$ cat src/rtl/alu_shift_stage.sv
// alu_shift_stage: two-stage valid/ready RV32 shift/rotate unit; Zbb rotates enabled by ALU_SHIFT_ROTATE_EN
module alu_shift_stage #(
  parameter int TAG_W = 5
) (
  input  logic             clk,
  input  logic             rst,
  input  logic             in_valid,
  output logic             in_ready,
  input  logic [2:0]       in_funct3,
  input  logic [6:0]       in_funct7,
  input  logic [31:0]      in_rs1,
  input  logic [31:0]      in_rs2,
  input  logic [TAG_W-1:0] in_tag,
  output logic             out_valid,
  input  logic             out_ready,
  output logic [31:0]      out_result,
  output logic [TAG_W-1:0] out_tag,
  output logic             out_illegal
);
  logic             s1_v, s2_v, s2_load, legal, s2_ill;
  logic             is_sll, is_srl, is_sra, is_rol, is_ror;
  logic [31:0]      s1_rs1, sh_res, sra_res, s2_res;
  logic [4:0]       s1_s, shamt;
  logic [2:0]       s1_f3;
  logic [6:0]       s1_f7;
  logic [1:0]       oper;
  logic [TAG_W-1:0] s1_tag, s2_tag;
  logic             unused_rs2;
  assign unused_rs2  = &{1'b0, in_rs2[31:5]};
  assign s2_load     = s1_v && (!s2_v || out_ready);
  assign in_ready    = !rst && (!s1_v || s2_load);
  assign out_valid   = s2_v;
  assign out_result  = s2_res;
  assign out_tag     = s2_tag;
  assign out_illegal = s2_ill;
  // decode S1 fields into shifter operation and shift amount
  always_comb begin
    is_sll = s1_f3 == 3'b001 && s1_f7 == 7'b0000000;
    is_srl = s1_f3 == 3'b101 && s1_f7 == 7'b0000000;
    is_sra = s1_f3 == 3'b101 && s1_f7 == 7'b0100000;
`ifdef ALU_SHIFT_ROTATE_EN
    is_rol = s1_f3 == 3'b001 && s1_f7 == 7'b0110000;
    is_ror = s1_f3 == 3'b101 && s1_f7 == 7'b0110000;
    shamt  = is_ror ? ~s1_s + 5'd1 : s1_s;
`else
    is_rol = 1'b0;
    is_ror = 1'b0;
    shamt  = s1_s;
`endif
    legal = is_sll || is_srl || is_sra || is_rol || is_ror;
    oper  = is_sll ? 2'b01 : is_sra ? 2'b10 : is_srl ? 2'b11 : 2'b00;
  end
  // combinational barrel shifter: 00 rotate-left, 01 sll, 10 sra, 11 srl
  always_comb begin
    sra_res = $signed(s1_rs1) >>> shamt;
    sh_res  = oper == 2'b00 ? (s1_rs1 << shamt) | (s1_rs1 >> (6'd32 - {1'b0, shamt})) :
              oper == 2'b01 ? s1_rs1 << shamt :
              oper == 2'b10 ? sra_res : s1_rs1 >> shamt;
  end
  // stage 1 capture; empties when its operation moves to stage 2
  always_ff @(posedge clk) begin
    if (rst) begin
      s1_v   <= 1'b0;
      s1_rs1 <= '0;
      s1_s   <= '0;
      s1_f3  <= '0;
      s1_f7  <= '0;
      s1_tag <= '0;
    end else if (in_valid && in_ready) begin
      s1_v   <= 1'b1;
      s1_rs1 <= in_rs1;
      s1_s   <= in_rs2[4:0];
      s1_f3  <= in_funct3;
      s1_f7  <= in_funct7;
      s1_tag <= in_tag;
    end else if (s2_load) begin
      s1_v <= 1'b0;
    end
  end
  // stage 2 result register; illegal operations yield zero with the flag set
  always_ff @(posedge clk) begin
    if (rst) begin
      s2_v   <= 1'b0;
      s2_res <= '0;
      s2_tag <= '0;
      s2_ill <= 1'b0;
    end else if (s2_load) begin
      s2_v   <= 1'b1;
      s2_res <= legal ? sh_res : 32'h0;
      s2_tag <= s1_tag;
      s2_ill <= !legal;
    end else if (out_ready) begin
      s2_v <= 1'b0;
    end
  end
endmodule

$ cat config.mk
export PLATFORM = ihp-sg13g2
export DESIGN_NAME = alu_shift_stage
export DESIGN_NICKNAME = d
export VERILOG_FILES = /design/src/rtl/alu_shift_stage.sv
export SDC_FILE = /design/constraint.sdc
export NUM_CORES = 1
export LEC_CHECK = 0
export ABC_AREA = 1
export BUFFER_PORTS_ARGS = -buffer_cell sg13g2_buf_2
export CORE_UTILIZATION = 64
export CTS_CLUSTER_SIZE = 4
export DETAILED_ROUTE_END_ITERATION = 16
export HOLD_SLACK_MARGIN = 0.15
export PLACE_DENSITY_LB_ADDON = 0.2
export SKIP_LAST_GASP = 1
export SYNTH_ARGS = -nofsm -noshare
export SYNTH_HDL_FRONTEND = slang
export SYNTH_SLANG_ARGS = --single-unit
$ cat constraint.sdc
create_clock -name clk -period 2.45 [get_ports clk]
set_input_delay 0.1225 -clock clk [delete_from_list [all_inputs] [get_ports clk]]
set_output_delay 0.1225 -clock clk [all_outputs]
set_load 0.05 [all_outputs]
==> impl_metrics.csv, run 1 <==
group,metric,value,unit
status,status,"finished with violations",
status,violations,"fanout limit",
timing,fin_crit_sh,0.720,
finish,drive_above_1_share,0.0995,
floorplanning,core,21000,µm²
power_and_ir_drop,ir_drop,13.2,mV
grt,grt_remaining_overflow,0,
floorplanning,die_h,181,µm
detailed_routing,routedWlPerCell,24.5,µm
clock_tree,cts.reportedPaths.clkPinSlew,0.03,ns
grt,first_global_vias,8736,
placed_design,gp_congestion,0.577,
critical_path,crit_buf_inv,4,
yosys,ys.warnings.count,1,
critical_path,worstSetupStartpointType,"flop",
critical_path,crit_chain,"buf_1 > buf_1 > buf_1 > buf_1 > nand3_1 > nand3_1 > nand3_1 > nand3_1 > nand2_1 > nor2_1 > nor2_1 > nor2b_1 > nor2_1",
clock_tree,clock_sinks,92,
critical_path,worstPathArrival,1.95,ns
floorplanning,ios,123,
min_path,min_path_type,"input pin to flop",
min_path,whs_endpoint,"s1_tag[0]",
yosys,syn_inst,1175,
floorplanning,nWellTaps,0,
yosys,syn_area_per_cell,11.6,µm²
timing,tns,0,ns
power_and_ir_drop,cellPowerDensity,264,nW/µm²
clock_tree,tritoncts,"built",
critical_path,worst_ep_required_time,2.64,ns
critical_path,r2r_setup_slack,0.69,ns
min_path,hold_depth,4,
critical_path,r2r-end,"out_result[28]",
placed_design,dp_hpwl,26900,µm
timing,drv_fanout,1,
critical_path,slowest_delay,0.23,ns
clock_tree,cts.path.max_buffers,2,
yosys,ys_ff_latch,92,
timing,worst_pin_slew,0.291,ns
timing,clock_skew,0.0118,ns
timing,fmax,567,MHz
critical_path,rr_worst_depth,13,
clock_tree,cts_root_buf,"buf_8",
critical_path,end_kind,"flop",
detailed_routing,vias,9187,
floorplanning,placementRows,38,
detailed_routing,dr.pass1.iters,5,
detailed_routing,detail-route-antenna-nets,0,
placed_design,dpl_worst_slack,0.746,ns
yosys,syn_area,13700,µm²
grt,antenna_found_initial,0,
timing,hold_viol_final,0,
critical_path,critical_path_class,"flop to flop",
min_path,hold_start,"in_valid",
critical_path,worstReg2RegStart,"s1_s[1]",
timing,slew_headroom,0.884,
detailed_routing,dr.first_iter.drc_count,992,
power_and_ir_drop,power.leakage,357,nW
clock_tree,cts_buffers,17,
yosys,ys_seq_area_frac,0.329,
run,drv_cap,0,
finish,diodes,0,
detailed_routing,wl,35900,µm
finish,utilization,0.801,
timing,setup_ws,0.687,ns
placed_design,port_buffers,95,
critical_path,cp_max_fo,8,
clock_tree,clk_latency,0.30,ns
timing,drv_slew,0,
grt,grt_use_total,0.148,
timing,setup_viol_count_final,0,
critical_path,crit_cells,13,
detailed_routing,drc,0,
finish,nets,1548,
power_and_ir_drop,power.total,4.43,mW
yosys,synth_cell_types,29,
detailed_routing,viasPerCell,6.26,
timing,fin_crit,1.76,ns
floorplanning,start_util,0.653,
grt,grt_first_pass_wirelength,57200,µm
critical_path,crit_slowest_cell,"dfrbpq_1",
floorplanning,die_w,181,µm
critical_path,crit_family,"buffers and inverters",
floorplanning,dieArea,32800,µm²
clock_tree,cts_max_level,4,
grt,grt_max_degree,17,
timing,rsz0062_at_grt,"no",
finish,area_growth,22.7,%
## timing repair
item	4_1_cts	5_1_grt
resized for setup	0	0
setup buffers	0	0
hold endpoints to repair	67	0
hold buffers	55	0
## power breakdown
group | total [mW] | switching, mW | internal, mW
Sequential | 2.15 | 0.0357 | 2.11
Combinational | 0.819 | 0.529 | 0.289
Clock | 1.47 | 0.483 | 0.982
Total | 4.43 | 1.05 | 3.38
## tightest hold or removal path, cell delays in order
cell,delay [ns]
buf_2,0.05
nand2_1,0.22
nand3_1,0.11
o21ai_1,0.05
## layout make-up
type	count	area [µm²]
Clock buffer	17	749
Inverter	83	481
Tie cell	92	668
Sequential cell	92	4510
Fill cell	980	4170
Timing Repair Buffer	265	2600
Multi-Input combinational cell	914	7760
Clock inverter	4	21.8
## cells in the final DEF (no fill, tap or decap)
cell,n
nor3_2,1
dlygate4sd3_1,55
buf_1,113
nor2_1,49
a21o_1,10
a22oi_1,3
buf_2,97
dfrbpq_1,92
nand2b_1,10
buf_16,16
nand4_1,1
nand2_1,312
or2_1,1
nor3_1,8
inv_4,3
tiehi,92
inv_2,7
a21oi_2,5
nor2b_1,10
nand3b_1,4
nand2_2,5
and2_1,17
o21ai_1,81
nand2b_2,1
inv_1,77
nor2_2,10
a21oi_1,91
buf_8,1
nand3_1,295
## sequential cells by signal, indices dropped and copies added, names as in the netlist
register	cells
s1_s	5
s1_f3	3
s1_tag	5
s1_rs1	32
s1_v	1
out_illegal	1
out_valid	1
out_tag	5
out_result	32
s1_f7	7
## per-layer routing
layer	GRT usage	up-vias	wire length, µm
Metal5	0	-	66
Metal2	0.385	4113	17200
Metal4	0.0150	13	3480
Metal3	0.215	589	15200
Metal1	-	4472	-
## cell families after synthesis
group / Yosys count / synth area share
compound gates: 190 / 0.131
buf+inv: 168 / 0.103
flops: 92 / 0.329
other cells: 1 / 0.000531
simple gates: 724 / 0.436
## synthesized netlist by cell type
library cell,instances,area share
nor2b_1,10,0.0066
dfrbpq_1,92,0.33
a21oi_2,5,0.0053
inv_2,7,0.0037
nand2b_2,1,0.0011
o21ai_1,81,0.054
nor2_2,10,0.0080
nand2_2,5,0.0040
nand2_1,312,0.17
nor3_2,1,0.0012
tiehi,1,0.00053
buf_2,20,0.013
inv_1,73,0.029
buf_4,17,0.018
nor3_1,8,0.0053
buf_1,38,0.020
nand2b_1,10,0.0066
and2_1,17,0.011
nand3_1,295,0.20
nand4_1,1,0.00080
or2_1,1,0.00066
a22oi_1,3,0.0024
dlygate4sd2_1,2,0.0021
nor2_1,49,0.026
nand3b_1,4,0.0037
inv_4,3,0.0024
buf_8,8,0.014
a21o_1,10,0.0093
a21oi_1,91,0.060
## per-stage QoR
| step | area (µm²) | std cells | hold WS, ns |
|---|---|---|---|
| 6_report | 16800 | 1467 | 0.287 |
| 5_1_grt | 16800 | 1467 | 0.281 |
| 3_3_place_gp | 15100 | 1391 | 0.271 |
| 2_1_floorplan | 14300 | 1266 | 0.233 |
| 3_5_place_dp | 15100 | 1391 | 0.277 |
| 4_1_cts | 16800 | 1467 | 0.228 |
## worst max path at each step
stage	endpoint	start
after global placement	out_result[6]	s1_s[1]
after detailed placement	out_result[6]	s1_s[1]
final	out_result[28]	s1_s[1]
after CTS	out_result[28]	s1_s[1]
after floorplan	s1_f7[4]	out_valid
after global routing	out_result[26]	s1_s[1]
Note: power is estimated with default switching activity, not from simulation.
==> run 2: changes to the inputs <==
- CORE_UTILIZATION: 64 -> 59
- clock period: 2.45 -> 1.8 ns (I/O delays scaled with it)
==> run 2 against run 1 <==
  * Largest power group unchanged
  * The run still ends with fanout limit unresolved
  * First-iteration DRC count fell by 17%
  * Design area rose by 1.4%
  * Sequential power rose by 36%
  * Global-route usage fell by 1.2 points
  * Flip-flop and latch count did not move
  * Power rose by 36%
  * Die area rose by 6.8%
  * Clock-buffer cell count did not move
  * Sequential share of layout area fell by 0.36 points
==> impl_metrics.csv, run 2 (synthesized netlist as in run 1, its figures left out) <==
group,metric,value,unit
status,status,"finished with violations",
status,violations,"fanout limit",
finish,most-common-layout-cells,"nand2_1, nand3_1, buf_1",
detailed_routing,dr.first_iter.drc_count,823,
grt,grt_use_total,0.137,
floorplanning,die_h,187,µm
timing,rsz0062_at_grt,"no",
grt,grt_first_pass_wirelength,56300,µm
detailed_routing,detail-route-antenna-nets,0,
critical_path,worstPathArrival,1.82,ns
timing,slew_headroom,0.865,
detailed_routing,wl,35900,µm
clock_tree,postCtsSetupBuffers,0,
detailed_routing,vias,9135,
clock_tree,cts_max_level,4,
finish,utilization,0.761,
floorplanning,core,22400,µm²
run,drv_cap,0,
clock_tree,clk_latency,0.30,ns
min_path,min_path_type,"flop to flop",
power_and_ir_drop,cellPowerDensity,354,nW/µm²
finish,diodes,0,
floorplanning,nWellTaps,0,
timing,drv_slew,0,
placed_design,port_buffers,95,
critical_path,worstSetupStartpointType,"flop",
grt,grt_max_degree,17,
floorplanning,die_w,187,µm
power_and_ir_drop,power.total,6.01,mW
clock_tree,cts_buffers,17,
detailed_routing,viasPerCell,6.13,
critical_path,worst_ep_required_time,1.98,ns
timing,fmax,608,MHz
timing,worst_pin_slew,0.338,ns
finish,final_common_cell,"nand2_1",
clock_tree,cts.path.max_buffers,2,
clock_tree,cts_root_buf,"buf_8",
power_and_ir_drop,power.leakage,433,nW
power_and_ir_drop,ir_drop,20.3,mV
critical_path,critical_path_class,"flop to flop",
timing,hold_viol_final,0,
timing,hold_slack,0.287,ns
floorplanning,dieArea,35100,µm²
detailed_routing,drc,0,
timing,tns,0,ns
grt,grt_remaining_overflow,0,
floorplanning,start_util,0.612,
finish,nets,1571,
timing,drv_fanout,1,
clock_tree,clock_sinks,92,
grt,antenna_found_initial,0,
detailed_routing,routedWlPerCell,24.1,µm
clock_tree,tritoncts,"built",
critical_path,end_kind,"flop",
timing,setup_viol_count_final,0,
placed_design,gp_congestion,0.654,
placed_design,dp_hpwl,27600,µm
critical_path,cp_max_fo,8,
finish,area_growth,24.4,%
timing,fin_crit,1.64,ns
finish,drive_above_1_share,0.106,
detailed_routing,dr.pass1.iters,5,
floorplanning,ios,123,
floorplanning,placementRows,39,
timing,fin_crit_sh,0.914,
timing,clock_skew,0.0115,ns
grt,first_global_vias,8840,
finish,fillers,1084,
clock_tree,cts.reportedPaths.clkPinSlew,0.03,ns
run 2: cell types whose count changed in the layout (fill, tap and decap cells not counted), sizes merged:
| cell | before | now |
|---|---|---|
| dlygate4sd3 | 55 | 56 |
| buf | 227 | 249 |
run 2: metrics by stage:
stage                     setup WS (ns)  instances  instance area, µm²
after floorplan                   0.475       1266               14300
after global placement            0.215       1413               15300
after detailed placement          0.160       1413               15300
after CTS                         0.145       1490               17000
after global routing             0.0124       1490               17000
final                             0.155       1490               17000
run 2: final timing paths:
kind | slack (ns) | cells past startpoint | to | from
hold reg to reg | 0.29 | 2 | out_tag[1] | out_tag[1]
hold / removal | 0.29 | 2 | out_tag[1] | out_tag[1]
setup reg to reg | 0.16 | 11 | out_result[21] | s1_f7[2]
setup / recovery | 0.16 | 11 | out_result[21] | s1_f7[2]
run 2: power breakdown:
part           switching (mW)  total [mW]  internal (mW)
combinational           0.724        1.13          0.409
clock                   0.625        1.96           1.34
sequential             0.0491        2.92           2.87
run 2: critical path, cell delays in order, from the launching register on:
cell and delay [ns]:
dfrbpq_1 0.18, nor2_2 0.06, nand3_1 0.19, nor2_2 0.10
nand2_2 0.17, nor2_2 0.21, buf_2 0.18, nand3_1 0.16
nor2b_1 0.11, nand2_1 0.04, nand2_1 0.06, a21oi_1 0.07
run 2: repair_timing:
item	CTS	global route
resized for setup	0	1
endpoints found under the setup margin	0	15
hold endpoints to repair	67	0
hold buffers	56	0
run 2: cell type report:
class	count	area, µm²	area share
inverters	83	481	0.0283
repair buffers	288	2830	0.166
clock buffers	17	749	0.0440
flip-flops and latches	92	4510	0.265
multi-input cells	914	7760	0.456
clock inverters	4	21.8	0.00128
tie cells	92	668	0.0392
run 2: metal layers:
layer,vias up,global-route usage,wire [µm]
Metal4,27,0.0130,3100
Metal1,4509,-,-
Metal5,-,0.000690,232
Metal3,518,0.203,15000
Metal2,4081,0.347,17500
==> run 3: changes to the inputs <==
- clock period: 1.8 -> 1.83 ns (I/O delays scaled with it)
==> run 3 against run 2 <==
  * The run still ends with fanout limit unresolved
  * Non-clock buffer count rose by 2
  * Cell count grew 0.13%
  * Critical path depth grew 1
  * Flip-flop and latch count is the same
  * Combinational power hardly changed
  * Power is 1.5% lower
  * Global-route usage barely moved
  * Setup slack better by 0.0050 ns
==> impl_metrics.csv, run 3 (synthesized netlist as in run 1, its figures left out) <==
group,metric,value,unit
finish,seq_area,4510,µm²
finish,multi_input_area,7760,µm²
placed_design,gp_congestion,0.615,
finish,diodes,0,
power_and_ir_drop,p_sw_frac,0.233,
power_and_ir_drop,pwr-share-comb,0.189,
timing,setup_viol_count_final,0,
timing,clock_skew,0.0190,ns
finish,most-common-layout-cells,"nand2_1, nand3_1, buf_1",
floorplanning,die_w,187,µm
critical_path,worstReg2RegStart,"s1_s[0]",
clock_tree,cts_max_level,4,
run,drv_cap,0,
detailed_routing,viasPerCell,6.10,
grt,grt_max_degree,17,
timing,slew_headroom,0.906,
critical_path,critical_path_class,"flop to flop",
timing,rsz0062_at_grt,"no",
clock_tree,cts_root_buf,"buf_8",
clock_tree,cts-resized-gates,0,
timing,drv_fanout,1,
clock_tree,holdBufCountCts,57,
timing,worst_pin_slew,0.235,ns
timing,tns,0,ns
critical_path,rr_worst_depth,12,
placed_design,dp_hpwl,27900,µm
grt,grt_remaining_overflow,0,
finish,layoutNonFillerInstCount,1492,
critical_path,worstSetupStartpointType,"flop",
placed_design,placed_area,15300,µm²
finish,final_common_cell,"nand2_1",
status,status,"finished with violations",
finish,final_area,17000,µm²
critical_path,worst_ep_required_time,2.01,ns
floorplanning,nWellTaps,0,
clock_tree,cts.reportedPaths.clkPinSlew,0.03,ns
critical_path,critPathLaunch,"s1_s[0]",
power_and_ir_drop,ir_drop,23.9,mV
grt,antenna_found_initial,0,
power_and_ir_drop,p_sw,1.38,mW
floorplanning,die_h,187,µm
power_and_ir_drop,power.leakage,435,nW
floorplanning,dieArea,35100,µm²
detailed_routing,dr.pass1.iters,5,
grt,grt_first_pass_wirelength,56400,µm
detailed_routing,dr.first_iter.drc_count,748,
finish,drive_above_1_share,0.107,
finish,fillers,1080,
clock_tree,cts_buffers,17,
floorplanning,ios,123,
clock_tree,tritoncts,"built",
timing,hold_viol_final,0,
detailed_routing,routedWlPerCell,24.2,µm
finish,nets,1573,
clock_tree,postCtsSetupBuffers,0,
timing,fmax,599,MHz
power_and_ir_drop,seqPwrFrac,0.485,
floorplanning,core,22400,µm²
power_and_ir_drop,power.total,5.92,mW
detailed_routing,drc,0,
detailed_routing,detail-route-antenna-nets,0,
timing,drv_slew,0,
floorplanning,placementRows,39,
critical_path,worstPathArrival,1.85,ns
detailed_routing,vias,9094,
critical_path,end_kind,"flop",
critical_path,cp_max_fo,7,
power_and_ir_drop,p_int,4.54,mW
floorplanning,start_util,0.612,
min_path,hold_start,"in_valid",
placed_design,place_inst,1414,
clock_tree,clock_sinks,92,
detailed_routing,wl,36100,µm
finish,area_growth,24.6,%
grt,first_global_vias,8795,
timing,fin_crit,1.67,ns
status,violations,"fanout limit",
min_path,hold_depth,4,
power_and_ir_drop,pwr-share-clk,0.326,
min_path,min_path_type,"input pin to flop",
placed_design,port_buffers,95,
power_and_ir_drop,cellPowerDensity,348,nW/µm²
clock_tree,cts.path.max_buffers,2,
clock_tree,clk_latency,0.31,ns
timing,fin_crit_sh,0.913,
timing,hold_slack,0.194,ns
grt,grt_use_total,0.137,
-- run 3: changes by cell type in the layout (fill, tap and decap cells not counted) --
| cell | change |
|---|---|
| dlygate4sd3_1 | +1 |
| buf_2 | +1 |
-- run 3: cell type report --
type / instances / share of cell area
Clock inverter: 4 / 0.00128
Tie cell: 92 / 0.0392
Multi-Input combinational cell: 914 / 0.456
Timing Repair Buffer: 290 / 0.167
Inverter: 83 / 0.0282
Sequential cell: 92 / 0.265
Clock buffer: 17 / 0.0440
-- run 3: worst paths after layout --
kind                     to  slack (ns)
max          out_result[11]        0.16
min                 s1_s[3]        0.19
max reg2reg  out_result[11]        0.16
min reg2reg      out_tag[3]        0.29
-- run 3: metal layers --
metal / routed length, µm / GRT usage
Metal4: 2970 / 0.0146
Metal5: 305 / 0.00325
Metal3: 15100 / 0.204
Metal2: 17700 / 0.344
-- run 3: power by group through the flow --
stage | clock, mW | sequential (mW) | combinational [mW]
5_1_grt | 2.03 | 2.88 | 1.22
2_1_floorplan | 0 | 2.89 | 0.701
4_1_cts | 1.97 | 2.87 | 1.07
3_3_place_gp | 0 | 2.89 | 0.970
6_report | 1.93 | 2.87 | 1.12
3_5_place_dp | 0 | 2.90 | 0.987
-- run 3: metrics by stage --
step | setup WS (ns) | util
6_report | 0.160 | 0.762
5_1_grt | 0.0127 | 0.762
4_1_cts | 0.224 | 0.762
3_5_place_dp | 0.207 | 0.686
3_3_place_gp | 0.245 | 0.686
2_1_floorplan | 0.505 | -
-- run 3: worst max-delay path, cell delays in order, from the launching register on --
cell	delay (ns)
dfrbpq_1	0.27
buf_2	0.16
buf_1	0.15
nand2_1	0.15
nand3_1	0.09
nand3_1	0.19
a21oi_1	0.13
o21ai_1	0.07
nand2_1	0.08
nand2_1	0.06
nand2_1	0.06
nand2_1	0.07
a21oi_1	0.07
